`src/rtl/cic_pkg.sv`:
```
// Shared types and helpers for the CIC rate-change controller.
package cic_pkg;

    // Rate words are widened to this before range checks so any RATE_DW up to 64 compares cleanly.
    localparam int unsigned RateCmpW = 64;

    typedef enum logic [2:0] {
        StInit,
        StRun,
        StDrain,
        StApply,
        StSettle
    } cic_rate_ctrl_state_t;

    function automatic logic rate_in_range(input logic [RateCmpW-1:0] r,
                                           input logic [RateCmpW-1:0] cic_r);
        return (r != '0) && (r <= cic_r);
    endfunction

endpackage

```
`src/rtl/cic_down_counter.sv`:
```
// Loadable down-counter that saturates at zero; flags zero and the final count.
module cic_down_counter #(
    parameter int unsigned WIDTH = 4
) (
    input  logic             clk,
    input  logic             reset_n,
    input  logic             load,
    input  logic [WIDTH-1:0] load_value,
    input  logic             dec,
    output logic             zero,
    output logic             last
);

    logic [WIDTH-1:0] count_q;

    always_ff @(posedge clk or negedge reset_n) begin
        if (!reset_n) begin
            count_q <= '0;
        end else if (load) begin
            count_q <= load_value;
        end else if (dec && (count_q != '0)) begin
            count_q <= count_q - 1'b1;
        end
    end

    assign zero = (count_q == '0);
    assign last = (count_q == WIDTH'(1));

endmodule

```
`src/rtl/cic_rate_ctrl.sv`:
```
// Run-time decimation-rate controller: validates requests, drains the integrators,
// issues the rate update, then masks filter output until the combs have settled.
module cic_rate_ctrl
    import cic_pkg::*;
#(
    parameter int unsigned RATE_DW      = 32,
    parameter int unsigned OUT_DW       = 32,
    parameter int unsigned CIC_R        = 10,
    parameter int unsigned CIC_N        = 7,
    parameter int unsigned CIC_M        = 1,
    parameter int unsigned DRAIN_CYCLES = 8
) (
    input  logic               clk,
    input  logic               reset_n,
    input  logic [RATE_DW-1:0] s_axis_cfg_tdata,
    input  logic               s_axis_cfg_tvalid,
    output logic               s_axis_cfg_tready,
    output logic               s_axis_in_tready,
    output logic [RATE_DW-1:0] cic_rate_tdata,
    output logic               cic_rate_tvalid,
    input  logic [OUT_DW-1:0]  cic_out_tdata,
    input  logic               cic_out_tvalid,
    output logic [OUT_DW-1:0]  m_axis_out_tdata,
    output logic               m_axis_out_tvalid,
    output logic [RATE_DW-1:0] current_rate,
    output logic               cfg_error
);

    localparam int unsigned DrainW  = $clog2(DRAIN_CYCLES + 1);
    localparam int unsigned SettleW = $clog2(CIC_N * CIC_M + 1);

    cic_rate_ctrl_state_t state_q, state_d;

    logic [RATE_DW-1:0] pending_q;
    logic [RATE_DW-1:0] current_rate_q;
    logic               cfg_error_q;
    logic [OUT_DW-1:0]  out_data_q;
    logic               out_valid_q;

    logic cfg_tready, in_tready, rate_tvalid, mask;
    logic cfg_hs, req_ok, req_new, req_bad;
    logic drain_zero, drain_last, settle_zero, settle_last;

    assign cfg_hs  = s_axis_cfg_tvalid && cfg_tready;
    assign req_ok  = rate_in_range(RateCmpW'(s_axis_cfg_tdata), RateCmpW'(CIC_R));
    assign req_new = cfg_hs && req_ok && (s_axis_cfg_tdata != current_rate_q);
    assign req_bad = cfg_hs && !req_ok;

    cic_down_counter #(
        .WIDTH (DrainW)
    ) u_drain_cnt (
        .clk        (clk),
        .reset_n    (reset_n),
        .load       (req_new),
        .load_value (DrainW'(DRAIN_CYCLES)),
        .dec        (state_q == StDrain),
        .zero       (drain_zero),
        .last       (drain_last)
    );

    cic_down_counter #(
        .WIDTH (SettleW)
    ) u_settle_cnt (
        .clk        (clk),
        .reset_n    (reset_n),
        .load       (state_q == StApply),
        .load_value (SettleW'(CIC_N * CIC_M)),
        .dec        ((state_q == StSettle) && cic_out_tvalid),
        .zero       (settle_zero),
        .last       (settle_last)
    );

    always_ff @(posedge clk or negedge reset_n) begin
        if (!reset_n) begin
            state_q <= StInit;
        end else begin
            state_q <= state_d;
        end
    end

    always_comb begin
        state_d = state_q;
        unique case (state_q)
            StInit:   state_d = StRun;
            StRun:    if (req_new) state_d = StDrain;
            StDrain:  if (drain_last || drain_zero) state_d = StApply;
            StApply:  state_d = StSettle;
            StSettle: if (settle_zero || (cic_out_tvalid && settle_last)) state_d = StRun;
            default:  state_d = StInit;
        endcase
    end

    always_comb begin
        cfg_tready  = 1'b0;
        in_tready   = 1'b0;
        rate_tvalid = 1'b0;
        mask        = 1'b0;
        unique case (state_q)
            StRun: begin
                cfg_tready = 1'b1;
                in_tready  = 1'b1;
            end
            StApply:  rate_tvalid = 1'b1;
            StSettle: begin
                in_tready = 1'b1;
                mask      = 1'b1;
            end
            default: ;
        endcase
    end

    always_ff @(posedge clk or negedge reset_n) begin
        if (!reset_n) begin
            pending_q      <= RATE_DW'(CIC_R);
            current_rate_q <= RATE_DW'(CIC_R);
            cfg_error_q    <= 1'b0;
        end else begin
            cfg_error_q <= req_bad;
            if (req_new) begin
                pending_q <= s_axis_cfg_tdata;
            end
            if (state_q == StApply) begin
                current_rate_q <= pending_q;
            end
        end
    end

    // Samples leaving the filter while the combs still hold old-rate history are dropped.
    always_ff @(posedge clk or negedge reset_n) begin
        if (!reset_n) begin
            out_data_q  <= '0;
            out_valid_q <= 1'b0;
        end else if (cic_out_tvalid && !mask) begin
            out_data_q  <= cic_out_tdata;
            out_valid_q <= 1'b1;
        end else begin
            out_valid_q <= 1'b0;
        end
    end

    assign s_axis_cfg_tready = cfg_tready;
    assign s_axis_in_tready  = in_tready;
    assign cic_rate_tdata    = pending_q;
    assign cic_rate_tvalid   = rate_tvalid;
    assign m_axis_out_tdata  = out_data_q;
    assign m_axis_out_tvalid = out_valid_q;
    assign current_rate      = current_rate_q;
    assign cfg_error         = cfg_error_q;

endmodule
```
`config.mk`:
```
export PLATFORM = asap7
export DESIGN_NAME = cic_rate_ctrl
export DESIGN_NICKNAME = d
export VERILOG_FILES = /design/src/rtl/cic_pkg.sv /design/src/rtl/cic_down_counter.sv /design/src/rtl/cic_rate_ctrl.sv
export SDC_FILE = /design/constraint.sdc
export NUM_CORES = 1
export LEC_CHECK = 0
export BUFFER_PORTS_ARGS = -buffer_cell BUFx2_ASAP7_75t_R
export CAP_MARGIN = 5
export CORE_MARGIN = 1.2
export CORE_UTILIZATION = 29
export CORNER = TC
export DETAILED_ROUTE_END_ITERATION = 12
export PLACE_DENSITY_LB_ADDON = 0.3
export REMOVE_ABC_BUFFERS = 1
export SYNTH_ARGS = -nofsm -noshare
export SYNTH_HDL_FRONTEND = slang
export SYNTH_SLANG_ARGS = --single-unit
export TNS_END_PERCENT = 10
```
`constraint.sdc`:
```
# times in ps, capacitances in fF
create_clock -name clk -period 870 [get_ports clk]
set_input_delay 87 -clock clk [delete_from_list [all_inputs] [get_ports clk]]
set_output_delay 87 -clock clk [all_outputs]
set_load 2 [all_outputs]
```
== Word-level counts from Yosys, hierarchy flattened ==
Index checks and enable logic that the tools add are counted.

* Add/sub/neg operators: 2
* Order comparisons: 1
* Equality and inequality tests: 10
* Muxes and demuxes: 13
* Reductions and logical operators: 24

{| class="wikitable"
|+ Operators by type and width
! cell !! count
|-
| 32-bit by 4-bit less-or-equal comparator with 1-bit output, second input constant || 1
|-
| 32-bit inequality test || 1
|-
| 32-bit nonzero test || 1
|-
| 3-bit 2-to-1 mux || 5
|-
| 3-bit one-hot mux with 5 select lines || 1
|-
| 1-bit logical AND || 10
|-
| 4-bit 2-to-1 mux || 2
|-
| 3-bit by 1-bit equality test with 1-bit output, second input constant || 2
|-
| 3-bit by 2-bit equality test with 1-bit output, second input constant || 2
|-
| 3-bit logical NOT || 2
|-
| 1-bit 2-to-1 mux || 5
|-
| 4-bit by 1-bit equality test with 1-bit output, second input constant || 1
|-
| 4-bit logical NOT || 1
|-
| 2-bit inequality test, second input constant || 2
|-
| 2-bit nonzero test || 2
|-
| 4-bit nonzero test || 1
|-
| 4-bit by 1-bit subtractor with 4-bit output, second input constant || 1
|-
| 3-bit equality test, second input constant || 1
|-
| 3-bit AND reduction || 1
|-
| 3-bit nonzero test || 1
|-
| 3-bit by 1-bit subtractor with 3-bit output, second input constant || 1
|-
| 1-bit logical NOT || 2
|-
| 1-bit logical OR || 2
|-
| 2-bit by 1-bit inequality test with 1-bit output, second input constant || 1
|-
| 2-bit OR reduction || 1
|}

* Register bits: 108

== Logic depth before layout (Yosys ltp) ==
Gate-level depths: netlist of run 1.

* Word-level depth: 7
* Gate-level depth with buffers: 7

== Hierarchy ==
Synthesis of run 1 repeated with hierarchy kept, for this count alone.

* Cells, all modules: 517
* Area total of the unflattened synthesis: 76.326 µm²

{| class="wikitable"
|+ By module, submodules not included
! module !! times used !! cells an instance !! area each (µm²) !! sequential area each (µm²)
|-
| cic_rate_ctrl || 1 || 469 || 69.867 || 38.287
|-
| cic_down_counter at u_drain_cnt || 1 || 28 || 3.791 || 1.516
|-
| cic_down_counter at u_settle_cnt || 1 || 20 || 2.668 || 1.137
|}

== Worst setup path after synthesis of run 1 ==
Ideal clock, no wire load.

* Kind: in2reg
* From: in s_axis_cfg_tdata[8]
* To: reg u_drain_cnt.count_q[3]
* Library setup time: 26.9 ps
* Data arrival time: 308.4 ps
* Slack: 534.8 ps
* Stages on the path: 7
* Path buffers: 1
* Path through: OR4x1 > OR5x1 > OR4x1 > OR2x2 > AO21x2 > BUFx3 > OAI21x1

* Word-level cells in the longest chain between the ends: 5
* Elaborated cells between the ends (all ways): 8
* Classes of those cells: order compare: 1; eq/ne: 1; mux: 1; reduce/logical: 5

{| class="wikitable"
|+ RTL lines
! item !! line !! text
|-
| start, declared || cic_rate_ctrl.sv:15 || <nowiki>input logic [RATE_DW-1:0] s_axis_cfg_tdata,</nowiki>
|-
| 32-bit by 4-bit less-or-equal comparator with 1-bit output / 32-bit nonzero test (equally long branches) || cic_pkg.sv:17 || <nowiki>return (r != '0) && (r <= cic_r);</nowiki>
|-
| 1-bit logical AND || cic_pkg.sv:17 ||
|-
| 1-bit logical AND || cic_rate_ctrl.sv:46 || <nowiki>assign req_new = cfg_hs && req_ok && (s_axis_cfg_tdata != current_rate_q);</nowiki>
|-
| 1-bit logical AND * || cic_rate_ctrl.sv:46 ||
|-
| 4-bit 2-to-1 mux / 2-bit nonzero test (equally long branches) || -- ||
|-
| end signal, assigned || cic_down_counter.sv:20 || <nowiki>count_q <= load_value;</nowiki>
|-
| end signal, assigned || cic_down_counter.sv:22 || <nowiki>count_q <= count_q - 1'b1;</nowiki>
|-
| end, declared || cic_down_counter.sv:14 || <nowiki>logic [WIDTH-1:0] count_q;</nowiki>
|}

Every way passes the cells marked *; elsewhere a longest branch is shown, timed or not.
A chain may end at the register's enable or synchronous reset.

== Worst setup path after layout of run 1 ==
* From: reg state_q[1]
* To: reg out_data_q[3], in the netlist m_axis_out_tdata[3]

* Word-level cells in the longest chain between the ends: 4

{| class="wikitable"
|+ RTL lines
! item !! line !! text
|-
| start, declared || cic_rate_ctrl.sv:32 || <nowiki>cic_rate_ctrl_state_t state_q, state_d;</nowiki>
|-
| start signal, assigned || cic_rate_ctrl.sv:75 || <nowiki>state_q <= StInit;</nowiki>
|-
| start signal, assigned || cic_rate_ctrl.sv:77 || <nowiki>state_q <= state_d;</nowiki>
|-
| 3-bit equality test || cic_rate_ctrl.sv:98 || <nowiki>unique case (state_q)</nowiki>
|-
| 1-bit 2-to-1 mux || cic_rate_ctrl.sv:98 ||
|-
| 1-bit logical NOT || cic_rate_ctrl.sv:133 || <nowiki>end else if (cic_out_tvalid && !mask) begin</nowiki>
|-
| 1-bit logical AND || cic_rate_ctrl.sv:133 ||
|-
| end signal, assigned || cic_rate_ctrl.sv:134 || <nowiki>out_data_q <= cic_out_tdata;</nowiki>
|-
| end, declared || cic_rate_ctrl.sv:37 || <nowiki>logic [OUT_DW-1:0] out_data_q;</nowiki>
|}

No other way between the ends.

==> run_results.csv, run 1 <==
group,metric,value,unit
status,status,"finished clean",
clock_network,path_clk_slew,38,ps
layout,drive_gt1_frac,0.385,
setup_path,worstPathMaxFanout,34,
pwr,power_density,2510,nW/um2
clock_network,hold_buffers,0,
sta,fin_ws,412,ps
sta,rsz0062_at_grt,"no",
sta,setup_violations,0,
clock_network,cts_buffers,9,
placement,dp.cells,868,
yosys,synth_warnings,1,
clock_network,ctsLongestPathBuffers,2,
sta,layout_min_cycle_time,458,ps
layout,insertedDiodeCount,0,
layout,area_growth,29.4,%
drt,wl_per_cell,2.00,um
die,ios,169,
global_route,grt_pass1_vias,4887,
clock_network,cts_tree,"built",
pwr,switching_share,0.377,
pwr,ir_worst_vdd,0.00101,V
setup_path,crit_type,"register to register",
layout,utilization,0.383,
placement,place_ws,412,ps
layout,layout.cells.non_filler,884,
drt,postRouteAntennaNets,0,
setup_path,crit_arrival,511,ps
die,coreArea,249,um2
drt,wl,1.77,mm
setup_path,startpoint_type,"register",
layout,layout_commonest_cell,"BUFx2",
sta,max_freq,2180,MHz
sta,period_share,0.526,
pwr,fin_total_pwr,239,uW
clock_network,cts_root_buf,"BUFx4",
placement,hpwl,1.31,mm
sta,hold_viol,0,
layout,fin_nets,831,
layout,design_area,95.1,um2
setup_path,cp_num_cells,4,
layout,final_cell_mix,"167 x BUFx2, 108 x DFFASRHQNx1, 108 x TIEHIx1",
drt,drt_first_iter_violations,108,
sta,worst_pin_slew,253,ps
setup_path,r2r-end,"m_axis_out_tdata[3]$_DFFE_PN0P_",
yosys,syn_avg_cell_area,0.148,um2
drt,viasPerCell,6.01,
yosys,ys_types,24,
clock_network,post-cts-setup-buffer-count,0,
drt,m4WireLength,247,um
pwr,p_leak,69.5,nW
global_route,grt_pass1_wl,2.66,mm
setup_path,ff2ff_path_depth,4,
clock_network,clk_latency,72,ps
pwr,pwr-share-clk,0.373,
placement,placed_area,92.5,um2
setup_path,regToRegSetupSlack,412,ps
drt,drt_first_pass_iters,2,
die,dieArea,336,um2
hold_path,hold_path.class,"input pin to asynchronous set/reset pin",
pwr,seqPwrFrac,0.441,
yosys,ys_ff_latch,108,
sta,slew_violations,0,
setup_path,crit_buf_inv,1,
sta,whs,26.6,ps
placement,port_buffers,168,
die,start_util,0.296,
drt,num_vias,5313,
setup_path,slowest_stage,"NAND2x1",
drt,wirelength_m2,675,um
yosys,synth_cells,496,
global_route,grt_use_total,0.0628,
global_route,grt_max_degree,59,
clock_network,cts.repair.resized,0,
sta,final.setup_skew,7.49,ps
pwr,p_comb_frac,0.185,
setup_path,cp_top_family,"simple AND/OR/NAND/NOR gates",
die,die_x,18.3,um
drt,drc_errors,0,
sta,slew_headroom,0.210,
pwr,intPower,149,uW
setup_path,slowest_delay,167,ps
yosys,synth-seq-area-share,0.557,
die,dieHeight,18.3,um
setup_path,path_cells,"INVx1 -> OR3x1 -> NAND2x1 -> OA21x2",
global_route,grt_overflow,0,
clock_network,cts.sinks,108,
setup_path,r2r_start,"state_q[1]$_DFFE_PN0P_",
clock_network,htreeDepth,3,
sta,tns,0,ps
pwr,p_switching,90.0,uW
setup_path,cp-end-kind,"register",
yosys,syn_area,73.5,um2
placement,gp_congestion,0.541,
drt,dr_wl_m3,755,um
setup_path,crit_required,923,ps
die,num_rows,58,
run,drv_cap,0,
## power groups by stage
| stage | logic, mW | clock network (mW) | registers (mW) |
|---|---|---|---|
| global placement | 0.0445 | 0 | 0.109 |
| floorplan | 0.0258 | 0 | 0.108 |
| CTS | 0.0447 | 0.0909 | 0.105 |
| detailed placement | 0.0445 | 0 | 0.109 |
| finish | 0.0443 | 0.0892 | 0.105 |
| global route | 0.0470 | 0.0948 | 0.106 |
## state kept, by name, summed over array words and instances (netlist names)
name / count
m_axis_out_tvalid: 1
cic_rate_tdata: 32
u_drain_cnt.count_q: 4
u_settle_cnt.count_q: 3
m_axis_out_tdata: 32
current_rate: 32
state_q: 3
cfg_error: 1
## area by class of cell
type                       instances  area [um2]
inverter                         106        4.65
sequential                       108        40.9
tie                              108        4.72
fill                            1341         153
clock buffer                       9       0.919
timing repair buffer             170        12.4
tap                              116        3.38
multi-input combinational        260        26.3
clock inverter                     7        1.76
## worst max-delay path by stage
stage / startpoint / endpoint
CTS: state_q[1]$_DFFE_PN0P_ / m_axis_out_tdata[3]$_DFFE_PN0P_
global route: state_q[1]$_DFFE_PN0P_ / m_axis_out_tdata[3]$_DFFE_PN0P_
global placement: state_q[1]$_DFFE_PN0P_ / m_axis_out_tdata[28]$_DFFE_PN0P_
floorplan: state_q[2]$_DFFE_PN0P_ / current_rate[0]$_DFFE_PN0P_
finish: state_q[1]$_DFFE_PN0P_ / m_axis_out_tdata[3]$_DFFE_PN0P_
detailed placement: state_q[1]$_DFFE_PN0P_ / m_axis_out_tdata[3]$_DFFE_PN0P_
## layer usage
layer / track usage / part of all wire
M7: 0 / 0
M6: 0 / 0
M5: 0.0223 / 0.049
M4: 0.0398 / 0.14
M3: 0.111 / 0.43
M2: 0.140 / 0.38
## cells in the mapped netlist
master | count | share of area
NOR2x1 | 5 | 0.0059
XOR2x2 | 32 | 0.070
TIEHIx1 | 1 | 0.00059
OR2x2 | 2 | 0.0024
BUFx2 | 18 | 0.018
AND3x1 | 37 | 0.044
AO22x1 | 1 | 0.0018
OR4x1 | 9 | 0.012
BUFx3 | 3 | 0.0036
XNOR2x2 | 1 | 0.0022
INVx1 | 106 | 0.063
OR5x1 | 1 | 0.0016
OAI21x1 | 3 | 0.0048
AND2x2 | 34 | 0.040
OR3x1 | 4 | 0.0048
AOI211x1 | 1 | 0.0024
AO21x2 | 1 | 0.0014
DFFASRHQNx1 | 108 | 0.56
NAND2x1 | 36 | 0.043
AO21x1 | 42 | 0.050
AOI21x1 | 1 | 0.0016
AND4x1 | 11 | 0.015
OA21x2 | 37 | 0.051
OA211x2 | 2 | 0.0032
## worst reg2reg max path: cells and delay by family, from the launching register on
| kind | cells | stage delay [ps] |
|---|---|---|
| AND/OR/NAND/NOR | 2 | 282 |
| flip-flops | 1 | 78 |
| AO/OA/AOI/OAI | 1 | 56 |
| buffers and inverters | 1 | 24 |
## cells by family after synthesis
logic type             count (synthesis)  synth area share
AND/OR/NAND/NOR                      139             0.170
XOR/XNOR                              33            0.0720
buffers and inverters                127            0.0845
flip-flops                           108             0.557
other                                  1          0.000595
AO/OA/AOI/OAI                         88             0.116
Note: power is estimated with default switching activity, not from simulation.
==> run 2, diff against run 1 <==
--- a/config.mk
+++ b/config.mk
@@ -5,6 +5,7 @@
 export SDC_FILE = /design/constraint.sdc
 export NUM_CORES = 1
 export LEC_CHECK = 0
+export ABC_AREA = 1
 export BUFFER_PORTS_ARGS = -buffer_cell BUFx2_ASAP7_75t_R
 export CAP_MARGIN = 5
 export CORE_MARGIN = 1.2
==> constraint.sdc (replaced) <==
# times in ps, capacitances in fF
create_clock -name clk -period 390 [get_ports clk]
set_input_delay 39 -clock clk [delete_from_list [all_inputs] [get_ports clk]]
set_output_delay 39 -clock clk [all_outputs]
set_load 2 [all_outputs]
==> run 2 against run 1 <==
Hold slack worse by 21 ps. Non-clock buffer count is 45 higher. Synthesized area rose by 6.9%. Clock skew fell by 1.7 ps. Sequential share of layout area down 3.2 points. Clock power grew 120%. Maximum frequency grew 39%. Routed wire length grew 2.3%. Global-route usage shrank 0.071 points. Sequential power rose to 4.5 times the previous value. Largest power group is now combinational logic.
==> run_results.csv, run 2 <==
group,metric,value,unit
yosys,ys.flop_type,"DFFASRHQNx1",
setup_path,worstPathMaxFanout,18,
drt,viasPerCell,5.59,
yosys,synthTopCellsByArea,"DFFASRHQNx1 52%, NOR2x1 9.9%, AO21x1 7.6%",
pwr,switching_share,0.376,
drt,drc_errors,0,
pwr,p_comb_frac,0.443,
sta,final.setup_skew,5.77,ps
layout,drive_gt1_frac,0.324,
clock_network,cts_buffers,9,
drt,drt_first_iter_violations,142,
clock_network,htreeDepth,3,
clock_network,cts.sinks,108,
global_route,grt_overflow,0,
die,coreArea,266,um2
setup_path,cp-startpoint,"current_rate[18]$_DFFE_PN0P_",
drt,postRouteAntennaNets,0,
yosys,ys_ff_latch,108,
layout,fin_nets,933,
setup_path,crit_type,"register to register",
sta,slew_headroom,0.559,
pwr,power_density,11700,nW/um2
yosys,syn_avg_cell_area,0.141,um2
drt,wl_per_cell,1.82,um
yosys,ys_types,25,
sta,whs,5.15,ps
clock_network,cts_tree,"built",
pwr,ir_worst_vdd,0.00465,V
pwr,pwr-share-clk,0.162,
die,dieHeight,18.9,um
layout,final_cell_mix,"205 x BUFx2, 120 x INVx1, 108 x DFFASRHQNx1, 108 x TIEHIx1, 89 x NOR2x1",
pwr,p_leak,70.2,nW
sta,layout_min_cycle_time,330,ps
yosys,synth_commonest_cells,"120 x INVx1, 108 x DFFASRHQNx1, 89 x NOR2x1, 68 x AO21x1, 44 x AND3x1",
yosys,syn_area,78.6,um2
layout,insertedDiodeCount,0,
sta,worst_pin_slew,141,ps
placement,dp.cells,936,
yosys,yosys.area.top_type,"DFFASRHQNx1",
placement,port_buffers,168,
yosys,synth.most_common_cell,"INVx1",
setup_path,cp-end-kind,"register",
clock_network,post-cts-setup-buffer-count,0,
die,ios,169,
sta,hold_viol,0,
clock_network,clk_latency,68,ps
run,drv_cap,0,
layout,area_growth,31.0,%
yosys,synth_cells,556,
yosys,synth_warnings,1,
placement,hpwl,1.38,mm
clock_network,cts_root_buf,"BUFx4",
layout,layout_commonest_cell,"BUFx2",
sta,max_freq,3030,MHz
setup_path,crit_required,440,ps
sta,rsz0062_at_grt,"no",
status,status,"finished clean",
clock_network,path_clk_slew,32,ps
sta,slew_violations,0,
global_route,grt_use_total,0.0621,
setup_path,r2r_start,"current_rate[18]$_DFFE_PN0P_",
sta,period_share,0.846,
die,dieArea,356,um2
pwr,seqPwrFrac,0.395,
sta,tns,0,ps
placement,gp_congestion,0.523,
yosys,synth-seq-area-share,0.521,
setup_path,crit_arrival,380,ps
die,start_util,0.295,
yosys,synth_top_area_frac,0.521,
yosys,synthArstFlopShare,1.00,
drt,drt_first_pass_iters,4,
global_route,grt_pass1_wl,2.83,mm
layout,layout.cells.non_filler,990,
die,num_rows,60,
pwr,intPower,752,uW
setup_path,startpoint_type,"register",
global_route,grt_max_degree,67,
hold_path,hold_path.class,"input pin to asynchronous set/reset pin",
global_route,grt_pass1_vias,5237,
sta,setup_violations,0,
clock_network,ctsLongestPathBuffers,2,
drt,num_vias,5539,
drt,wl,1.81,mm
pwr,p_switching,454,uW
die,die_x,18.9,um
## run 2: changes by cell type in the layout (fill, tap and decap cells not counted), sizes merged, moves of 9 or more
cell	delta
BUF	+49
NOR2	+96
AND2	-29
OA21	-29
XNOR2	+31
AO21	+25
XOR2	-31
AND4	-10
OR4	-9
INV	+18
## run 2: power groups by stage
stage               sequential [mW]  clock, mW  combinational (mW)
global route                  0.484      0.210               0.568
finish                        0.476      0.195               0.535
detailed placement            0.487          0               0.533
floorplan                     0.478          0               0.395
CTS                           0.477      0.202               0.542
global placement              0.486          0               0.532
## run 2: kinds of logic (layout without fill, tap and decap cells)
group	count (synthesis)	after routing	synth area share
AOI/OAI and AO/OA	81	81	0.0935
other	1	108	0.000557
DFF	108	108	0.521
and+or+nand+nor	184	184	0.217
buffers and inverters	149	356	0.0974
xor gates and xnor gates	33	33	0.0701
## run 2: timing repair
| action | CTS | global route |
|---|---|---|
| resized for setup | 0 | 0 |
| endpoints found under the hold margin | 63 | 1 |
| hold buffers | 37 | 1 |
## run 2: area by class of cell
cell class / instances / area [um2]
well taps: 120 / 3.50
flip-flops and latches: 108 / 40.9
fillers: 1379 / 163
tie cells: 108 / 4.72
clock buffers: 13 / 1.65
multi-input cells: 298 / 29.9
inverters: 125 / 5.54
repair buffers: 215 / 16.1
clock inverters: 3 / 0.510
## run 2: worst max-delay path, stage by stage (launching register included)
cell and delay, ps:
DFFASRHQNx1 80, XNOR2x1 32, NOR2x1 14, NAND2x1 15, NOR2x1 18, NAND2x1 18, NOR2x1 22, NOR2x2 48
BUFx6f 38, INVx2 11, NAND2x1 10
## run 2: routing by layer
metal	wire, um	global-route usage	up-vias
M1	-	-	2136
M2	738	0.145	2990
M3	746	0.105	344
M4	242	0.0393	65
M5	79	0.0208	2
M6	0	0	2
M7	0	0	-
## run 2: stage by stage
step / worst slack [ps] / area [um2] / util / power (mW)
CTS: 55.9 / 103 / 0.387 / 1.22
finish: 59.9 / 103 / 0.387 / 1.21
global placement: 64.4 / 98.0 / 0.368 / 1.02
floorplan: -54.0 / 81.1 / - / 0.872
detailed placement: 59.6 / 98.0 / 0.368 / 1.02
global route: 42.1 / 103 / 0.387 / 1.26
## run 2: final timing paths
check,slack [ps],end,depth (start not counted)
setup / recovery,60,u_drain_cnt.count_q[3]$_DFFE_PN0P_,10
hold / removal,5,current_rate[1]$_DFFE_PN1P_,4
setup reg to reg,60,u_drain_cnt.count_q[3]$_DFFE_PN0P_,10
hold reg to reg,58,cic_rate_tdata[17]$_DFFE_PN0P_,1
max in group asynchronous,291,current_rate[13]$_DFFE_PN0P_,5
min in group clk,6,cic_rate_tdata[3]$_DFFE_PN1P_,4
==> run 3, diff against run 2 <==
==> constraint.sdc (replaced) <==
# times in ps, capacitances in fF
create_clock -name clk -period 340 [get_ports clk]
set_input_delay 34 -clock clk [delete_from_list [all_inputs] [get_ports clk]]
set_output_delay 34 -clock clk [all_outputs]
set_load 2 [all_outputs]
==> run 3 against run 2 <==
Combinational power is 15% higher. Sequential share of layout area is 0.19 points lower. Core utilization is 0.19 points higher. Non-clock buffer count is 4 higher. Power is 13% higher. Clock skew is 0.62 ps higher. Cell count is 0.40% higher. Clock power is 3% higher. Clock-buffer cell count is 4 lower. Critical path type is now register to output port. Largest cell class unchanged.
==> run_results.csv, run 3 (same netlist as run 2, synthesis figures left out) <==
group,metric,value,unit
status,status,"finished clean",
setup_path,regToRegSetupSlack,31,ps
die,start_util,0.295,
clock_network,clk_latency,70,ps
layout,area_growth,31.6,%
hold_path,min_path_cells,4,
setup_path,cp-end-kind,"output port",
clock_network,path_clk_slew,33,ps
drt,drc_errors,0,
drt,drt_first_pass_iters,3,
setup_path,worstPathMaxFanout,33,
global_route,grt_pass1_vias,5119,
run,drv_cap,0,
setup_path,r2r-end,"cic_rate_tdata[2]$_DFFE_PN0P_",
sta,final.setup_skew,6.39,ps
sta,hold_viol,0,
setup_path,cp-startpoint,"state_q[1]$_DFFE_PN0P_",
drt,postRouteAntennaNets,0,
setup_path,ff2ff_path_depth,10,
setup_path,startpoint_type,"register",
sta,period_share,0.943,
clock_network,cts_root_buf,"BUFx4",
layout,fillers,1365,
sta,layout_min_cycle_time,321,ps
layout,layout_commonest_cell,"BUFx2",
placement,hpwl,1.36,mm
clock_network,ctsLongestPathBuffers,2,
setup_path,crit_required,306,ps
sta,fin_ws,19.5,ps
clock_network,cts.sinks,108,
sta,rsz0062_at_grt,"no",
layout,register_area,40.9,um2
placement,port_buffers,168,
layout,fin_nets,937,
setup_path,crit_arrival,287,ps
sta,worst_pin_slew,119,ps
sta,slew_headroom,0.629,
clock_network,cts_tree,"built",
layout,design_area,103,um2
pwr,p_leak,70.2,nW
layout,final_cell_mix,"209 x BUFx2, 120 x INVx1, 108 x DFFASRHQNx1, 108 x TIEHIx1, 89 x NOR2x1",
clock_network,htreeDepth,3,
setup_path,r2r_start,"current_rate[3]$_DFFE_PN1P_",
die,dieArea,356,um2
global_route,grt_use_total,0.0600,
placement,gp_congestion,0.512,
global_route,grt_max_degree,37,
drt,drt_first_iter_violations,78,
layout,multi_input_area,29.9,um2
sta,setup_violations,0,
drt,num_vias,5487,
hold_path,hold_start,"cic_out_tdata[24]",
clock_network,cts_buffers,9,
die,dieHeight,18.9,um
global_route,grt_overflow,0,
placement,placed_area,97.9,um2
layout,utilization,0.389,
drt,wl,1.79,mm
drt,viasPerCell,5.52,
placement,place_ws,42.9,ps
die,die_x,18.9,um
layout,insertedDiodeCount,0,
drt,wl_per_cell,1.80,um
layout,drive_gt1_frac,0.327,
die,ios,169,
setup_path,crit_type,"register to output port",
die,coreArea,266,um2
global_route,grt_pass1_wl,2.77,mm
pwr,power_density,13100,nW/um2
sta,max_freq,3120,MHz
die,num_rows,60,
sta,slew_violations,0,
hold_path,whs_endpoint,"m_axis_out_tdata[24]$_DFFE_PN0P_",
pwr,ir_worst_vdd,0.00609,V
hold_path,hold_path.class,"input pin to register",
run 3: cell count changes in the layout (fill, tap and decap cells not counted), sizes merged:
cell     change
CKINVDC      +2
INV          +2
run 3: worst max-delay path: stages, from the launching register on:
cell and delay [ps]:
DFFASRHQNx1 69, INVx1 22, OR3x1 45, BUFx6f 35
NAND2x1 21, BUFx2 25
run 3: area by class of cell:
class,instances,area share
clock buffer,9,0.00888
clock inverter,7,0.0128
inverter,125,0.0536
multi-input combinational,298,0.289
sequential,108,0.396
tap,120,0.0338
tie,108,0.0457
timing repair buffer,219,0.160
run 3: worst max path at each step:
stage	to	slack, ps	cells after the start
final	s_axis_in_tready	19	5
after global routing	s_axis_in_tready	3	5
after CTS	s_axis_in_tready	1	5
after detailed placement	cic_rate_tdata[2]$_DFFE_PN0P_	43	10
after global placement	cic_rate_tdata[2]$_DFFE_PN0P_	43	10
after floorplan	u_settle_cnt.count_q[1]$_DFFE_PN0P_	-104	5
run 3: timing repair:
| action | CTS | global route |
|---|---|---|
| setup buffers | 0 | 1 |
| endpoints found under the setup margin | 1 | 1 |
| resized for setup | 3 | 1 |
| hold buffers | 40 | 2 |
| endpoints found under the hold margin | 76 | 3 |
run 3: layer usage:
layer  routed length, um  vias to the layer above  GRT usage
M7                     0                        -          0
M4                   215                       61     0.0359
M6                     0                        0          0
M3                   764                      312      0.104
M5                    53                        0     0.0156
M1                     -                     2143          -
M2                   757                     2971      0.143
run 3: metrics by stage:
| stage | instances | hold WS (ps) | TNS (ps) | total power, mW |
|---|---|---|---|---|
| final | 994 | 8.86 | 0 | 1.36 |
| after CTS | 991 | 0.804 | 0 | 1.37 |
| after global placement | 935 | 59.4 | 0 | 1.17 |
| after global routing | 994 | 2.83 | 0 | 1.42 |
| after detailed placement | 935 | 59.0 | 0 | 1.17 |
| after floorplan | 639 | 7.33 | -2671 | 1.00 |
run 3: power by group:
part | switching [mW] | internal (mW)
combinational | 0.310 | 0.304
clock | 0.139 | 0.0613
sequential | 0.0819 | 0.462
